[src/rtl/seq_divider.sv]
// seq_divider: iterative unsigned restoring divider.
// It produces one quotient bit per clock over W cycles.
// Operands and results use valid/ready handshakes.
// A result is held stable in DONE until the consumer accepts it.
module seq_divider #(
   parameter int W = 8
) (
   input  logic         clk,
   input  logic         rst,
   input  logic         in_valid,
   output logic         in_ready,
   input  logic [W-1:0] dividend,
   input  logic [W-1:0] divisor,
   output logic         out_valid,
   input  logic         out_ready,
   output logic [W-1:0] quotient,
   output logic [W-1:0] remainder,
   output logic         div_by_zero
);

   localparam int CW = (W > 2) ? $clog2(W) : 1;
   localparam logic [CW-1:0] CNT_LAST = CW'(W - 1);
   localparam logic [CW-1:0] CNT_ONE  = CW'(1);

   typedef enum logic [1:0] {
      IDLE = 2'd0,
      BUSY = 2'd1,
      DONE = 2'd2
   } state_t;

   state_t          state_q, state_d;
   logic [W-1:0]    q_q, q_d;
   // The partial remainder's top bit is provably 0 after every iteration
   // (R < divisor), so only the low W bits are stored.
   logic [W-1:0]    r_q, r_d;
   logic [W-1:0]    dv_q, dv_d;
   logic            dbz_q, dbz_d;
   logic [CW-1:0]   cnt_q, cnt_d;
   logic            out_valid_q, out_valid_d;

   logic [W:0]      trial_s;
   logic [W:0]      diff_s;

   // Next-state and datapath: capture in IDLE, one restoring step per BUSY cycle.
   always_comb begin
      state_d     = state_q;
      q_d         = q_q;
      r_d         = r_q;
      dv_d        = dv_q;
      dbz_d       = dbz_q;
      cnt_d       = cnt_q;
      trial_s     = {r_q, q_q[W-1]};
      diff_s      = trial_s - {1'b0, dv_q};
      case (state_q)
         IDLE: begin
            if (in_valid) begin
               q_d     = dividend;
               r_d     = {W{1'b0}};
               dv_d    = divisor;
               dbz_d   = (divisor == {W{1'b0}});
               cnt_d   = {CW{1'b0}};
               state_d = BUSY;
            end else begin
               state_d = IDLE;
            end
         end
         BUSY: begin
            if (diff_s[W] == 1'b0) begin
               r_d = diff_s[W-1:0];
               q_d = {q_q[W-2:0], 1'b1};
            end else begin
               r_d = trial_s[W-1:0];
               q_d = {q_q[W-2:0], 1'b0};
            end
            cnt_d = cnt_q + CNT_ONE;
            if (cnt_q == CNT_LAST) begin
               state_d = DONE;
            end else begin
               state_d = BUSY;
            end
         end
         DONE: begin
            if (out_ready) begin
               state_d = IDLE;
            end else begin
               state_d = DONE;
            end
         end
         default: begin
            state_d = IDLE;
         end
      endcase
      out_valid_d = (state_d == DONE);
   end

   // State and datapath registers; reset clears everything asynchronously.
   always_ff @(posedge clk or posedge rst) begin
      if (rst) begin
         state_q     <= IDLE;
         q_q         <= {W{1'b0}};
         r_q         <= {W{1'b0}};
         dv_q        <= {W{1'b0}};
         dbz_q       <= 1'b0;
         cnt_q       <= {CW{1'b0}};
         out_valid_q <= 1'b0;
      end else begin
         state_q     <= state_d;
         q_q         <= q_d;
         r_q         <= r_d;
         dv_q        <= dv_d;
         dbz_q       <= dbz_d;
         cnt_q       <= cnt_d;
         out_valid_q <= out_valid_d;
      end
   end

   assign in_ready    = (state_q == IDLE);
   assign out_valid   = out_valid_q;
   assign quotient    = q_q;
   assign remainder   = r_q;
   assign div_by_zero = dbz_q;

endmodule

[config.mk]
export PLATFORM = asap7
export DESIGN_NAME = seq_divider
export DESIGN_NICKNAME = d
export VERILOG_FILES = /design/src/rtl/seq_divider.sv
export SDC_FILE = /design/constraint.sdc
export NUM_CORES = 1
export LEC_CHECK = 0
export BUFFER_PORTS_ARGS = -buffer_cell BUFx2_ASAP7_75t_R
export CORE_AREA = 1 1 8.6 8.8
export CORNER = WC
export DETAILED_ROUTE_END_ITERATION = 10
export DIE_AREA = 0 0 9.6 9.8
export PLACE_DENSITY_LB_ADDON = 0.05
export SLEW_MARGIN = 25
export SYNTH_ARGS = -nofsm -noshare
export SYNTH_HDL_FRONTEND = slang
export SYNTH_SLANG_ARGS = --single-unit
[constraint.sdc]
# times in ps, capacitances in fF
create_clock -name clk -period 505 [get_ports clk]
set_input_delay 75.75 -clock clk [delete_from_list [all_inputs] [get_ports clk]]
set_output_delay 75.75 -clock clk [all_outputs]
set_load 0.5 [all_outputs]
## Yosys cells after proc, flatten, opt, wreduce, memory -nomap -nowiden

Cells that the tools add are included.

| storage, ports and cells | value |
|---|---|
| flip-flop bits (word level) | 31 |
| latch bits | 0 |
| RAM bits | 0 |
| memory bits (read-only) | 0 |
| bits of input ports | 20 |
| word-level logic and storage cells | 31 |
| memories | 0 |

| operators by class | value |
|---|---|
| add/subtract/negate cells | 2 |
| $mul | 0 |
| div/mod/pow operators | 0 |
| order comparisons | 0 |
| eq/ne operators | 5 |
| shifts and indexed selects | 0 |
| multiplexer cells | 12 |
| bitwise operators | 0 |
| reductions and logical operators | 5 |

Operator list:

| operator | count |
|---|---|
| one-hot mux 8 bit (2 select lines) | 2 |
| 2-to-1 mux 8 bit | 3 |
| subtractor 9 x 8 -> 9 bit | 1 |
| logical NOT 8 bit | 1 |
| one-hot mux 2 bit (3 select lines) | 1 |
| one-hot mux 3 bit (2 select lines) | 1 |
| == test 2 bit (second input constant) | 2 |
| 2-to-1 mux 2 bit | 2 |
| AND reduction 2 bit | 2 |
| adder 3 x 1 -> 3 bit (second input constant) | 1 |
| == test 3 bit (second input constant) | 1 |
| 2-to-1 mux 3 bit | 1 |
| == test 2 x 1 -> 1 bit (second input constant) | 1 |
| logical NOT 2 bit | 1 |
| 2-to-1 mux 1 bit | 2 |
| != test 2 bit (second input constant) | 1 |
| nonzero test 2 bit | 1 |

## Longest topological paths before layout

Gate-level depths: netlist of run 1.

| depth | value |
|---|---|
| depth in word-level cells | 4 |
| depth in mapped cells | 12 |
| depth with buffers taken out | 11 |

## Least setup slack after synthesis of run 1

No wires, ideal clock.

| timing path | value |
|---|---|
| path kind | register to register |
| start | register q_q[7] (netlist: quotient[7]) |
| end | register r_q[7] (netlist: remainder[7]) |
| arrival | 570.2 ps |
| data required time | 494.1 ps |
| slack | -76.1 ps |
| stages on the path, launching flop included | 13 |
| path buffers | 1 |
| clock period less this slack | 581.1 ps |
| cell sequence | DFFASRHQNx1 -> INVx1 -> NOR2x1 -> FAx1 -> INVx1 -> FAx1 -> AO21x1 -> AO221x1 -> OA211x2 -> XNOR2x2 -> OR3x1 -> AO32x1 -> BUFx3 |

| on the way | value |
|---|---|
| word-level cells in the longest chain between the ends | 3 |

Ends and longest elaborated chain:

| what | RTL line | source |
|---|---|---|
| start: declaration | 32 | `logic [W-1:0] q_q, q_d;` |
| start signal: assignment | 100 | `q_q <= {W{1'b0}};` |
| start signal: assignment | 108 | `q_q <= q_d;` |
| subtractor 9 x 8 -> 9 bit | 53 | `diff_s = trial_s - {1'b0, dv_q};` |
| 2-to-1 mux 8 bit | 68 | `if (diff_s[W] == 1'b0) begin` |
| one-hot mux 8 bit (2 select lines) | 54 | `case (state_q)` |
| end signal: assignment | 101 | `r_q <= {W{1'b0}};` |
| end signal: assignment | 109 | `r_q <= r_d;` |
| end: declaration | 35 | `logic [W-1:0] r_q, r_d;` |

No other way between the ends.
A chain may end at the register's enable or synchronous reset.

## Final worst setup path of run 1

Same ends and word-level chain as after synthesis.

==> metrics.md, run 1 <==
| Metric | Value |
|---|---|
| Die Wd | `roughly 9.6 um` |
| Psw | `between 0.00015 and 0.0002 W` |
| Most common library cells after synthesis | `DFFASRHQNx1, INVx1, NAND2x1, OA21x2, AO21x1` |
| Die Area | `between 90 and 100 sq um` |
| Hold Vio Cnt, Final | `0` |
| Setup_tns | `-184 ps` |
| DRC Markers | `0` |
| Failing checks | `setup timing` |
| Cells after Synth | `204` |
| Tmin final | `roughly 540 ps` |
| Core area | `57.2 sq um` |
| Largest area contributor in the netlist | `DFFASRHQNx1` |
| Ports | `39` |
| Final period util | `1.07` |
| First-pass GRT wire length | `between 800 and 900 um` |
| Cell with the most instances after synthesis | `DFFASRHQNx1` |
| Buffer depth of the longest clock path | `2` |
| Cell Rows | `28` |
| Final wirelength | `544 um` |
| All-Layer GR Usage | `0.0740` |
| Mean Syn Cell Area | `0.138 sq um` |
| First drt pass iteration count | `3` |
| Clock transition at path regs | `roughly 45 ps` |
| Area share of and/or/nand/nor cells after synthesis | `0.142` |
| Clk root buf | `BUFx2` |
| Sum of buffers and inverters on the critical path | `2` |
| Final worst slack | `-36.3 ps` |
| Max Clock Skew | `between 7 and 8 ps` |
| WHS | `~25 ps` |
| Final Util | `0.600` |
| Share of the synthesized area in the top cell type | `0.404` |
| Final ANT Viol Nets | `0` |
| Leakage | `around 300 nW` |
| CP Data Required Time | `approximately 570 ps` |
| Post-DP HPWL | `around 400 um` |
| Critical Path AT | `slightly above 600 ps` |
| Final Max Tran Viols | `0` |
| Die Y | `a little under 10 um` |
| Slew @ Worst Pin | `~210 ps` |
| CP max-delay cell | `DFFASRHQNx1` |
| Hold crit path type | `in -> reg` |
| Clock network fraction of total power | `0.067` |
| CP Class | `reg -> reg` |
| Port bufs | `38` |
| Largest net degree at the start of global routing | `31` |
| Vias per cell | `approximately 6.3` |
| Top FF cell, synth | `DFFASRHQNx1` |
| Cell variety after synth | `30` |
| Largest family of logic cells by synthesized area | `compound AO/OA/AOI/OAI gates` |
| Vias in the first global route | `just over 2000` |
| 1st-iter DRT viols | `35` |
| ANT cells | `0` |
| CP Launch Type | `flip-flop` |
| Largest cells by area after synthesis | `DFFASRHQNx1, NAND2x1, OA21x2` |
| Sw Ratio | `0.407` |
| CTS sink count | `30` |
| H-tree depth | `2` |
| Later-pin clock latency in the skew report | `75 ps` |
| Part of the power in combinational logic | `0.649` |
| Area share of fa/ha/maj cells after synthesis | `0.0331` |
| GR Overflow Total | `0` |
| Worst path cell trace | `INVx1 -> NOR2x1 -> FAx1 -> INVx1 -> FAx1 -> AO21x1 -> AO221x1 -> OA211x2 -> XNOR2x2 -> OR3x1 -> AO32x1` |
| CP delay by family, top | `compound AO/OA/AOI/OAI gates` |
| Nets | `between 200 and 300` |
| Compound-gate portion of the synthesized area | `0.271` |
| Async S/R FF share, synth | `1.00` |
| Endpoints failing setup | `9` |
| P per Cell Area | `13100 mW/mm^2` |
| Synth warn | `1` |
| Cts hold-fix bufs | `0` |
| RSZ-0062 raised after global routing | `true` |
| VDD IR-drop max | `approximately 0.0029 V` |
| Max-Cap Viols | `0` |
| P&R area growth vs syn | `21.8%` |
| CP endpoint kind | `flip-flop` |
| Seq/Total Area, Yosys | `0.404` |
| CTS Buf Count | `5` |
| Worst-path fanout max | `2` |
| Max frequency | `about 1800 MHz` |
| Final Wtd Congestion | `between 0.5 and 0.6` |
| Power Internal | `between 0.0002 and 0.0003 W` |
| Via Count | `between 2000 and 2500` |
| Sequential Power Share | `0.284` |
| Post-Syn Area | `around 28 sq um` |
| Initial core utilization | `0.493` |
| Rel. slew slack | `0.338` |
| Share of post-route cells with drive strength above 1 | `0.392` |
| Xor and xnor area share after synthesis | `0.0476` |
| FF-to-FF setup slack | `-36 ps` |
| Status | `finished with violations` |
| Worst path max stage delay | `around 100 ps` |
| Wire length per cell | `1.63 um` |
| Yosys reg bits | `30` |
| CTS tree | `done` |
==> worst min-delay path: cells and delay by family <==
kind | cells | cell delay [ps]
buffers and inverters | 1 | 19
and+or+nand+nor | 1 | 23
AOI/OAI and AO/OA | 1 | 12
==> sequential cells by signal, indices dropped and copies added (netlist names) <==
register / count
quotient: 8
out_valid: 1
cnt_q: 3
dv_q: 8
state_q: 1
remainder: 8
div_by_zero: 1
==> repair_timing <==
action	4_1_cts	5_1_grt
pin swaps	1	3
cloned	1	0
setup buffers	3	0
hold endpoints to repair	0	0
setup endpoints to repair	6	9
gates resized for setup	1	1
==> kinds of logic (layout without fill, tap and decap cells) <==
family | Yosys count | count (layout)
adder cells (fa/ha/maj) | 6 | 6
XOR/XNOR | 8 | 8
AND/OR/NAND/NOR | 45 | 45
AO/OA/AOI/OAI | 68 | 68
flip-flops | 30 | 30
other | 1 | 30
buffers and inverters | 46 | 91
==> through the flow <==
step / instances / area [sq um] / total power [W] / setup slack, ps
floorplan: 233 / 29.4 / 0.000379 / -76.1
global placement: 322 / 33.3 / 0.000406 / -23.4
detailed placement: 322 / 33.3 / 0.000408 / -34.2
CTS: 334 / 34.2 / 0.000448 / -38.0
global route: 334 / 34.3 / 0.000469 / -60.0
finish: 334 / 34.3 / 0.000448 / -36.3
==> per-layer routing <==
| layer | GRT usage | wire (um) | vias up |
|---|---|---|---|
| M7 | 0 | 0 | - |
| M6 | 0 | 0 | 0 |
| M5 | 0.0330 | 32 | 0 |
| M4 | 0.0273 | 43 | 34 |
| M3 | 0.144 | 273 | 98 |
| M2 | 0.159 | 195 | 1180 |
| M1 | - | - | 792 |
==> area by class of cell <==
type	instances	area, sq um
clock inverter	1	0.0729
sequential	30	11.4
tap	56	1.63
timing repair buffer	54	4.08
fill	334	22.9
clock buffer	7	0.510
inverter	29	1.37
tie	30	1.31
multi-input combinational	127	13.9
==> worst paths after layout <==
kind                        startpoint  depth (start not counted)      endpoint
hold / removal               out_ready                          3     out_valid
setup reg to reg           quotient[7]                         11  remainder[7]
max in group asynchronous          rst                          2  remainder[7]
setup / recovery           quotient[7]                         11  remainder[7]
min in group asynchronous          rst                          2  remainder[1]
hold reg to reg               cnt_q[2]                          1      cnt_q[2]
==> power by group through the flow <==
stage	sequential [W]	combinational, W	clock, W
3_3_place_gp	0.000129	0.000277	0
5_1_grt	0.000130	0.000307	0.0000328
3_5_place_dp	0.000129	0.000279	0
4_1_cts	0.000127	0.000289	0.0000310
6_report	0.000127	0.000291	0.0000301
2_1_floorplan	0.000125	0.000254	0
==> cell usage in the layout (no fill, tap or decap), types with 2 or more instances in the layout <==
cell / count
DFFASRHQNx1: 30
BUFx2: 59
AO32x1: 7
INVx1: 22
NOR2x1: 6
AO21x1: 12
TIEHIx1: 30
AO221x1: 3
INVx2: 7
MAJx2: 4
OR3x1: 8
OAI21x1: 11
OA211x2: 9
XNOR2x1: 4
AND2x2: 7
BUFx6f: 2
XNOR2x2: 4
NAND2x1: 18
OA21x2: 14
FAx1: 2
OR4x1: 2
AND3x1: 2
AOI21x1: 8
(Power assumes the default switching activity.)
==> run 2, diff against run 1 <==
--- a/config.mk
+++ b/config.mk
@@ -5,11 +5,12 @@
 export SDC_FILE = /design/constraint.sdc
 export NUM_CORES = 1
 export LEC_CHECK = 0
+export ABC_AREA = 1
 export BUFFER_PORTS_ARGS = -buffer_cell BUFx2_ASAP7_75t_R
-export CORE_AREA = 1 1 8.6 8.8
+export CORE_AREA = 1 1 8.7 8.9
 export CORNER = WC
 export DETAILED_ROUTE_END_ITERATION = 10
-export DIE_AREA = 0 0 9.6 9.8
+export DIE_AREA = 0 0 9.7 9.9
 export PLACE_DENSITY_LB_ADDON = 0.05
 export SLEW_MARGIN = 25
 export SYNTH_ARGS = -nofsm -noshare
==> run 2 against run 1 <==
The run now ends clean. Global-route usage decreased by 0.084 points. Routed wire length grew 1.7%. First-iteration DRC count increased by 17%. Clock skew up 0.17 ps. Non-clock buffer count stayed put. Area after synthesis grew 4.6%. Maximum frequency is 9.9% higher. Highest routed layer unchanged.
==> metrics.md, run 2 <==
| Metric | Value |
|---|---|
| Port bufs | `38` |
| CTS resizes | `0` |
| Largest family of logic cells by synthesized area | `compound AO/OA/AOI/OAI gates` |
| Hold Vio Cnt, Final | `0` |
| Final wirelength | `around 550 um` |
| Dpl ws | `about 8.7 ps` |
| Seq/Total Area, Yosys | `0.386` |
| Die Area | `96.0 sq um` |
| Critical Path AT | `around 540 ps` |
| Area share of fa/ha/maj cells after synthesis | `0.0139` |
| Max Clock Skew | `7.58 ps` |
| Cells after Synth | `~230` |
| Worst-path fanout max | `8` |
| Max frequency | `about 2000 MHz` |
| Vias per cell | `between 5 and 6` |
| Post-DP HPWL | `416 um` |
| Synth warn | `1` |
| CTS tree | `done` |
| Fillcell total | `around 360` |
| Top FF cell, synth | `DFFASRHQNx1` |
| DP Area | `~35 sq um` |
| Cell variety after synth | `31` |
| CP Class | `reg -> reg` |
| Nets | `between 300 and 400` |
| Clk root buf | `BUFx2` |
| Status | `complete, no violations` |
| DRC Markers | `0` |
| Yosys reg bits | `30` |
| Post-Syn Area | `~29 sq um` |
| Max-Cap Viols | `0` |
| GR Overflow Total | `0` |
| Final period util | `0.975` |
| Largest area contributor in the netlist | `DFFASRHQNx1` |
| Clock transition at path regs | `49 ps` |
| Tmin final | `493 ps` |
| Cell Rows | `28` |
| P&R area growth vs syn | `24.6%` |
| Most common library cells after synthesis | `INVx1, DFFASRHQNx1, AO21x1, NAND2x1` |
| Final Wtd Congestion | `between 0.5 and 0.6` |
| Area share of and/or/nand/nor cells after synthesis | `0.199` |
| CTS sink count | `30` |
| All-Layer GR Usage | `0.0731` |
| Final Util | `0.633` |
| Later-pin clock latency in the skew report | `between 70 and 80 ps` |
| Most common cell after layout, fill and taps aside | `BUFx2` |
| Compound-gate portion of the synthesized area | `0.260` |
| CTS Buf Count | `5` |
| Async S/R FF share, synth | `1.00` |
| Die Y | `a little under 10 um` |
| CP endpoint kind | `flip-flop` |
| Vias in the first global route | `1975` |
| Share of the synthesized area in the top cell type | `0.386` |
| Xor and xnor area share after synthesis | `0.0564` |
| Final worst slack | `roughly 12 ps` |
| Wire length per cell | `between 1.5 and 2 um` |
| Slew @ Worst Pin | `202 ps` |
| Via Count | `2150` |
| CP Data Required Time | `556 ps` |
| Rel. slew slack | `0.369` |
| Die Wd | `between 9 and 10 um` |
| Hold crit path type | `in -> reg` |
| Final Max Tran Viols | `0` |
| Final Cell Area | `roughly 37 sq um` |
| CP Launch Type | `flip-flop` |
| RSZ-0062 raised after global routing | `true` |
| Buffer depth of the longest clock path | `2` |
| Share of post-route cells with drive strength above 1 | `0.281` |
| Most frequent cells in the layout | `BUFx2, INVx1, DFFASRHQNx1, TIEHIx1, AO21x1` |
| WHS | `between 20 and 25 ps` |
| Final ANT Viol Nets | `0` |
| Cell with the most instances after synthesis | `INVx1` |
| ANT cells | `0` |
| Largest net degree at the start of global routing | `31` |
| H-tree depth | `2` |
| Core area | `approximately 58 sq um` |
| 1st-iter DRT viols | `41` |
| Initial core utilization | `0.508` |
| First drt pass iteration count | `2` |
| Endpoints failing setup | `0` |
| First-pass GRT wire length | `approximately 890 um` |
| Largest cells by area after synthesis | `DFFASRHQNx1, OAI21x1, AO21x1` |
| Mean Syn Cell Area | `0.130 sq um` |
| Ports | `39` |
## run 2: cell types whose count changed in the layout (fill, tap and decap cells not counted), sizes merged, moves of 8 or more
cell,before,now
OA211,9,1
NOR2,6,24
INV,30,43
OAI21,11,23
AO21,12,28
NAND2,18,28
## run 2: worst paths after layout
kind,start,end,slack [ps],depth (start not counted)
setup / recovery,quotient[7],remainder[3],12,9
hold reg to reg,div_by_zero,div_by_zero,84,1
min in group asynchronous,rst,state_q[0],41,2
setup reg to reg,quotient[7],remainder[3],12,9
hold / removal,out_ready,out_valid,21,3
max in group asynchronous,rst,dv_q[5],412,2
## run 2: stage by stage
step | cells | TNS [ps]
6_report | 366 | 0
5_1_grt | 366 | -75.0
4_1_cts | 362 | 0
3_5_place_dp | 353 | 0
3_3_place_gp | 353 | 0
2_1_floorplan | 255 | 0
## run 2: cell type report
cell class                 count  area [sq um]  share of cell area
multi-input combinational    146          15.6               0.425
inverter                      42          1.92              0.0524
sequential                    30          11.4               0.310
clock buffer                   7         0.744              0.0203
tie                           30          1.31              0.0358
clock inverter                 1        0.0875             0.00238
timing repair buffer          54          4.04               0.110
tap                           56          1.63              0.0445
## run 2: metal layers
metal,routed length [um],global-route usage
M4,38,0.0248
M3,261,0.140
M6,0,0
M2,228,0.165
M5,24,0.0290
M7,0,0
## run 2: timing repair
item,in CTS,in global routing
hold buffers,1,0
setup buffers,0,4
endpoints found under the hold margin,1,0
endpoints found under the setup margin,0,7
## run 2: cell families (layout without fill, tap and decap cells)
family                   after synthesis  in the layout
AO/OA/AOI/OAI                         72             72
adder cells (fa/ha/maj)                2              2
flip-flops                            30             30
buffers and inverters                 49            104
AND/OR/NAND/NOR                       62             62
XOR/XNOR                              10             10
other                                  1             30
## run 2: worst max-delay path, cell delays in order, from the launching register on
cell and delay (ps):
DFFASRHQNx1 100, INVx1 28, NOR2x1 26, FAx1 65, OAI22x1 39, OAI21x1 43
AOI211x1 53, NOR2x2 56, NOR2x1 35, OAI21x1 21
Power of run 2 is not shown: default switching activity piles up to over one toggle a cycle in this logic, so the estimate is an artifact.
==> run 3, diff against run 2 <==
--- a/config.mk
+++ b/config.mk
@@ -6,11 +6,11 @@
 export NUM_CORES = 1
 export LEC_CHECK = 0
 export ABC_AREA = 1
-export BUFFER_PORTS_ARGS = -buffer_cell BUFx2_ASAP7_75t_R
-export CORE_AREA = 1 1 8.7 8.9
+export CORE_AREA = 1 1 8.3 8.5
 export CORNER = WC
 export DETAILED_ROUTE_END_ITERATION = 10
-export DIE_AREA = 0 0 9.7 9.9
+export DIE_AREA = 0 0 9.3 9.5
+export DONT_BUFFER_PORTS = 1
 export PLACE_DENSITY_LB_ADDON = 0.05
 export SLEW_MARGIN = 25
 export SYNTH_ARGS = -nofsm -noshare
==> run 3 against run 2 <==
Critical path depth up 1. Routed wire length down 6.3%. Core utilization up 1.8 points. Global-route usage up 0.43 points. Clock skew about the same. Sequential cell count unchanged. Highest routed layer unchanged. Non-clock buffer count down 27. Worst hold slack worse by 10 ps.
==> metrics.md, run 3 (synthesis results as in run 2) <==
| Metric | Value |
|---|---|
| Status | `complete, no violations` |
| CTS Buf Count | `5` |
| Max-Cap Viols | `0` |
| Final Cell Area | `approximately 34 sq um` |
| ANT cells | `0` |
| Final Max Tran Viols | `0` |
| Vias in the first global route | `roughly 1900` |
| 1st-iter DRT viols | `35` |
| Buffer depth of the longest clock path | `2` |
| CP Launch Type | `flip-flop` |
| Final Wtd Congestion | `about 0.52` |
| Cell Rows | `27` |
| FF-to-FF setup slack | `~20 ps` |
| Rel. slew slack | `0.387` |
| Max frequency | `between 2000 and 2500 MHz` |
| Die Wd | `9.30 um` |
| Final ANT Viol Nets | `0` |
| WHS | `10.6 ps` |
| Reg-to-Reg End | `remainder[5]` |
| All-Layer GR Usage | `0.0774` |
| First-pass GRT wire length | `about 860 um` |
| Nets | `slightly above 300` |
| CTS sink count | `30` |
| CP Data Required Time | `approximately 550 ps` |
| Core area | `between 50 and 60 sq um` |
| CTS tree | `done` |
| First drt pass iteration count | `4` |
| Port bufs | `0` |
| Wire length per cell | `between 1.5 and 2 um` |
| Final period util | `0.959` |
| H-tree depth | `2` |
| Later-pin clock latency in the skew report | `approximately 75 ps` |
| Final wirelength | `a little over 500 um` |
| Fillcell total | `300` |
| CP Class | `reg -> reg` |
| Share of post-route cells with drive strength above 1 | `0.212` |
| DP Area | `32.7 sq um` |
| Slew @ Worst Pin | `approximately 200 ps` |
| Via Count | `2005` |
| Vias per cell | `between 5 and 6` |
| WHS Path Cells | `2` |
| Die Y | `approximately 9.5 um` |
| Critical Path AT | `533 ps` |
| DRC Markers | `0` |
| Initial core utilization | `0.558` |
| FF-to-FF Start | `quotient[7]` |
| Most frequent cells in the layout | `INVx1, BUFx2, DFFASRHQNx1, TIEHIx1, AO21x1` |
| Clock transition at path regs | `about 44 ps` |
| Most common cell after layout, fill and taps aside | `INVx1` |
| Largest net degree at the start of global routing | `31` |
| Endpoints failing setup | `0` |
| RSZ-0062 raised after global routing | `true` |
| Worst-path fanout max | `3` |
| Clk root buf | `BUFx2` |
| R2r worst-path depth | `10` |
| Hold Crit Start | `divisor[0]` |
| CP endpoint kind | `flip-flop` |
| Hold crit path type | `in -> reg` |
| Tmin final | `slightly below 500 ps` |
| Hold path endpoint | `div_by_zero` |
| Post-DP HPWL | `395 um` |
| Final Util | `0.651` |
| Die Area | `just under 90 sq um` |
| P&R area growth vs syn | `16.6%` |
| Max Clock Skew | `between 7 and 8 ps` |
| Ports | `39` |
| Hold Vio Cnt, Final | `0` |
| GR Overflow Total | `0` |
[run 3: cell count changes in the layout (fill, tap and decap cells not counted), sizes merged]
| cell | before | now |
|---|---|---|
| BUF | 61 | 34 |
[run 3: per-layer routing]
metal,vias to the layer above,routed length [um],part of all wire,track usage
M4,26,43,0.083,0.0345
M3,92,235,0.45,0.149
M6,0,0,0,0
M7,-,0,0,0
M5,0,31,0.060,0.0289
M2,1095,207,0.40,0.168
M1,792,-,-,-
[run 3: stage by stage]
stage / worst slack (ps) / TNS [ps] / std cells
after floorplan: 7.53 / 0 / 255
after global placement: 8.34 / 0 / 315
after detailed placement: 1.12 / 0 / 315
after CTS: 2.58 / 0 / 332
after global routing: -1.64 / -1.64 / 337
final: 20.5 / 0 / 337
[run 3: final cells by class]
class                      instances  area, sq um  area share
tap                               54         1.57      0.0459
clock buffer                       7        0.510      0.0149
sequential                        30         11.4       0.331
timing repair buffer              27         1.98      0.0577
multi-input combinational        146         15.6       0.454
tie                               30         1.31      0.0382
clock inverter                     1       0.0729     0.00212
inverter                          42         1.92      0.0561
[run 3: how the worst max path moves through the flow]
stage	startpoint	end	slack, ps	cells after the start
after floorplan	quotient[7]	remainder[0]	8	8
after global placement	quotient[7]	remainder[5]	8	10
after detailed placement	quotient[7]	remainder[6]	1	9
after CTS	quotient[7]	remainder[5]	3	10
after global routing	quotient[7]	remainder[5]	-2	10
final	quotient[7]	remainder[5]	21	10
[run 3: timing repair]
action	4_1_cts	5_1_grt
endpoints found under the hold margin	10	2
setup endpoints to repair	4	7
setup buffers	0	3
resized for setup	0	1
hold buffers	9	2
pin swaps	2	0
[run 3: critical path, cell delays in order (launching register included)]
cell and delay, ps:
DFFASRHQNx1 100, INVx1 28, NOR2x1 23, FAx1 62, INVx1 37, FAx1 58
BUFx3 48, AO21x1 29, XOR2x2 34, NOR2x1 19, OAI21x1 22
Power of run 3 is left out for the same reason.
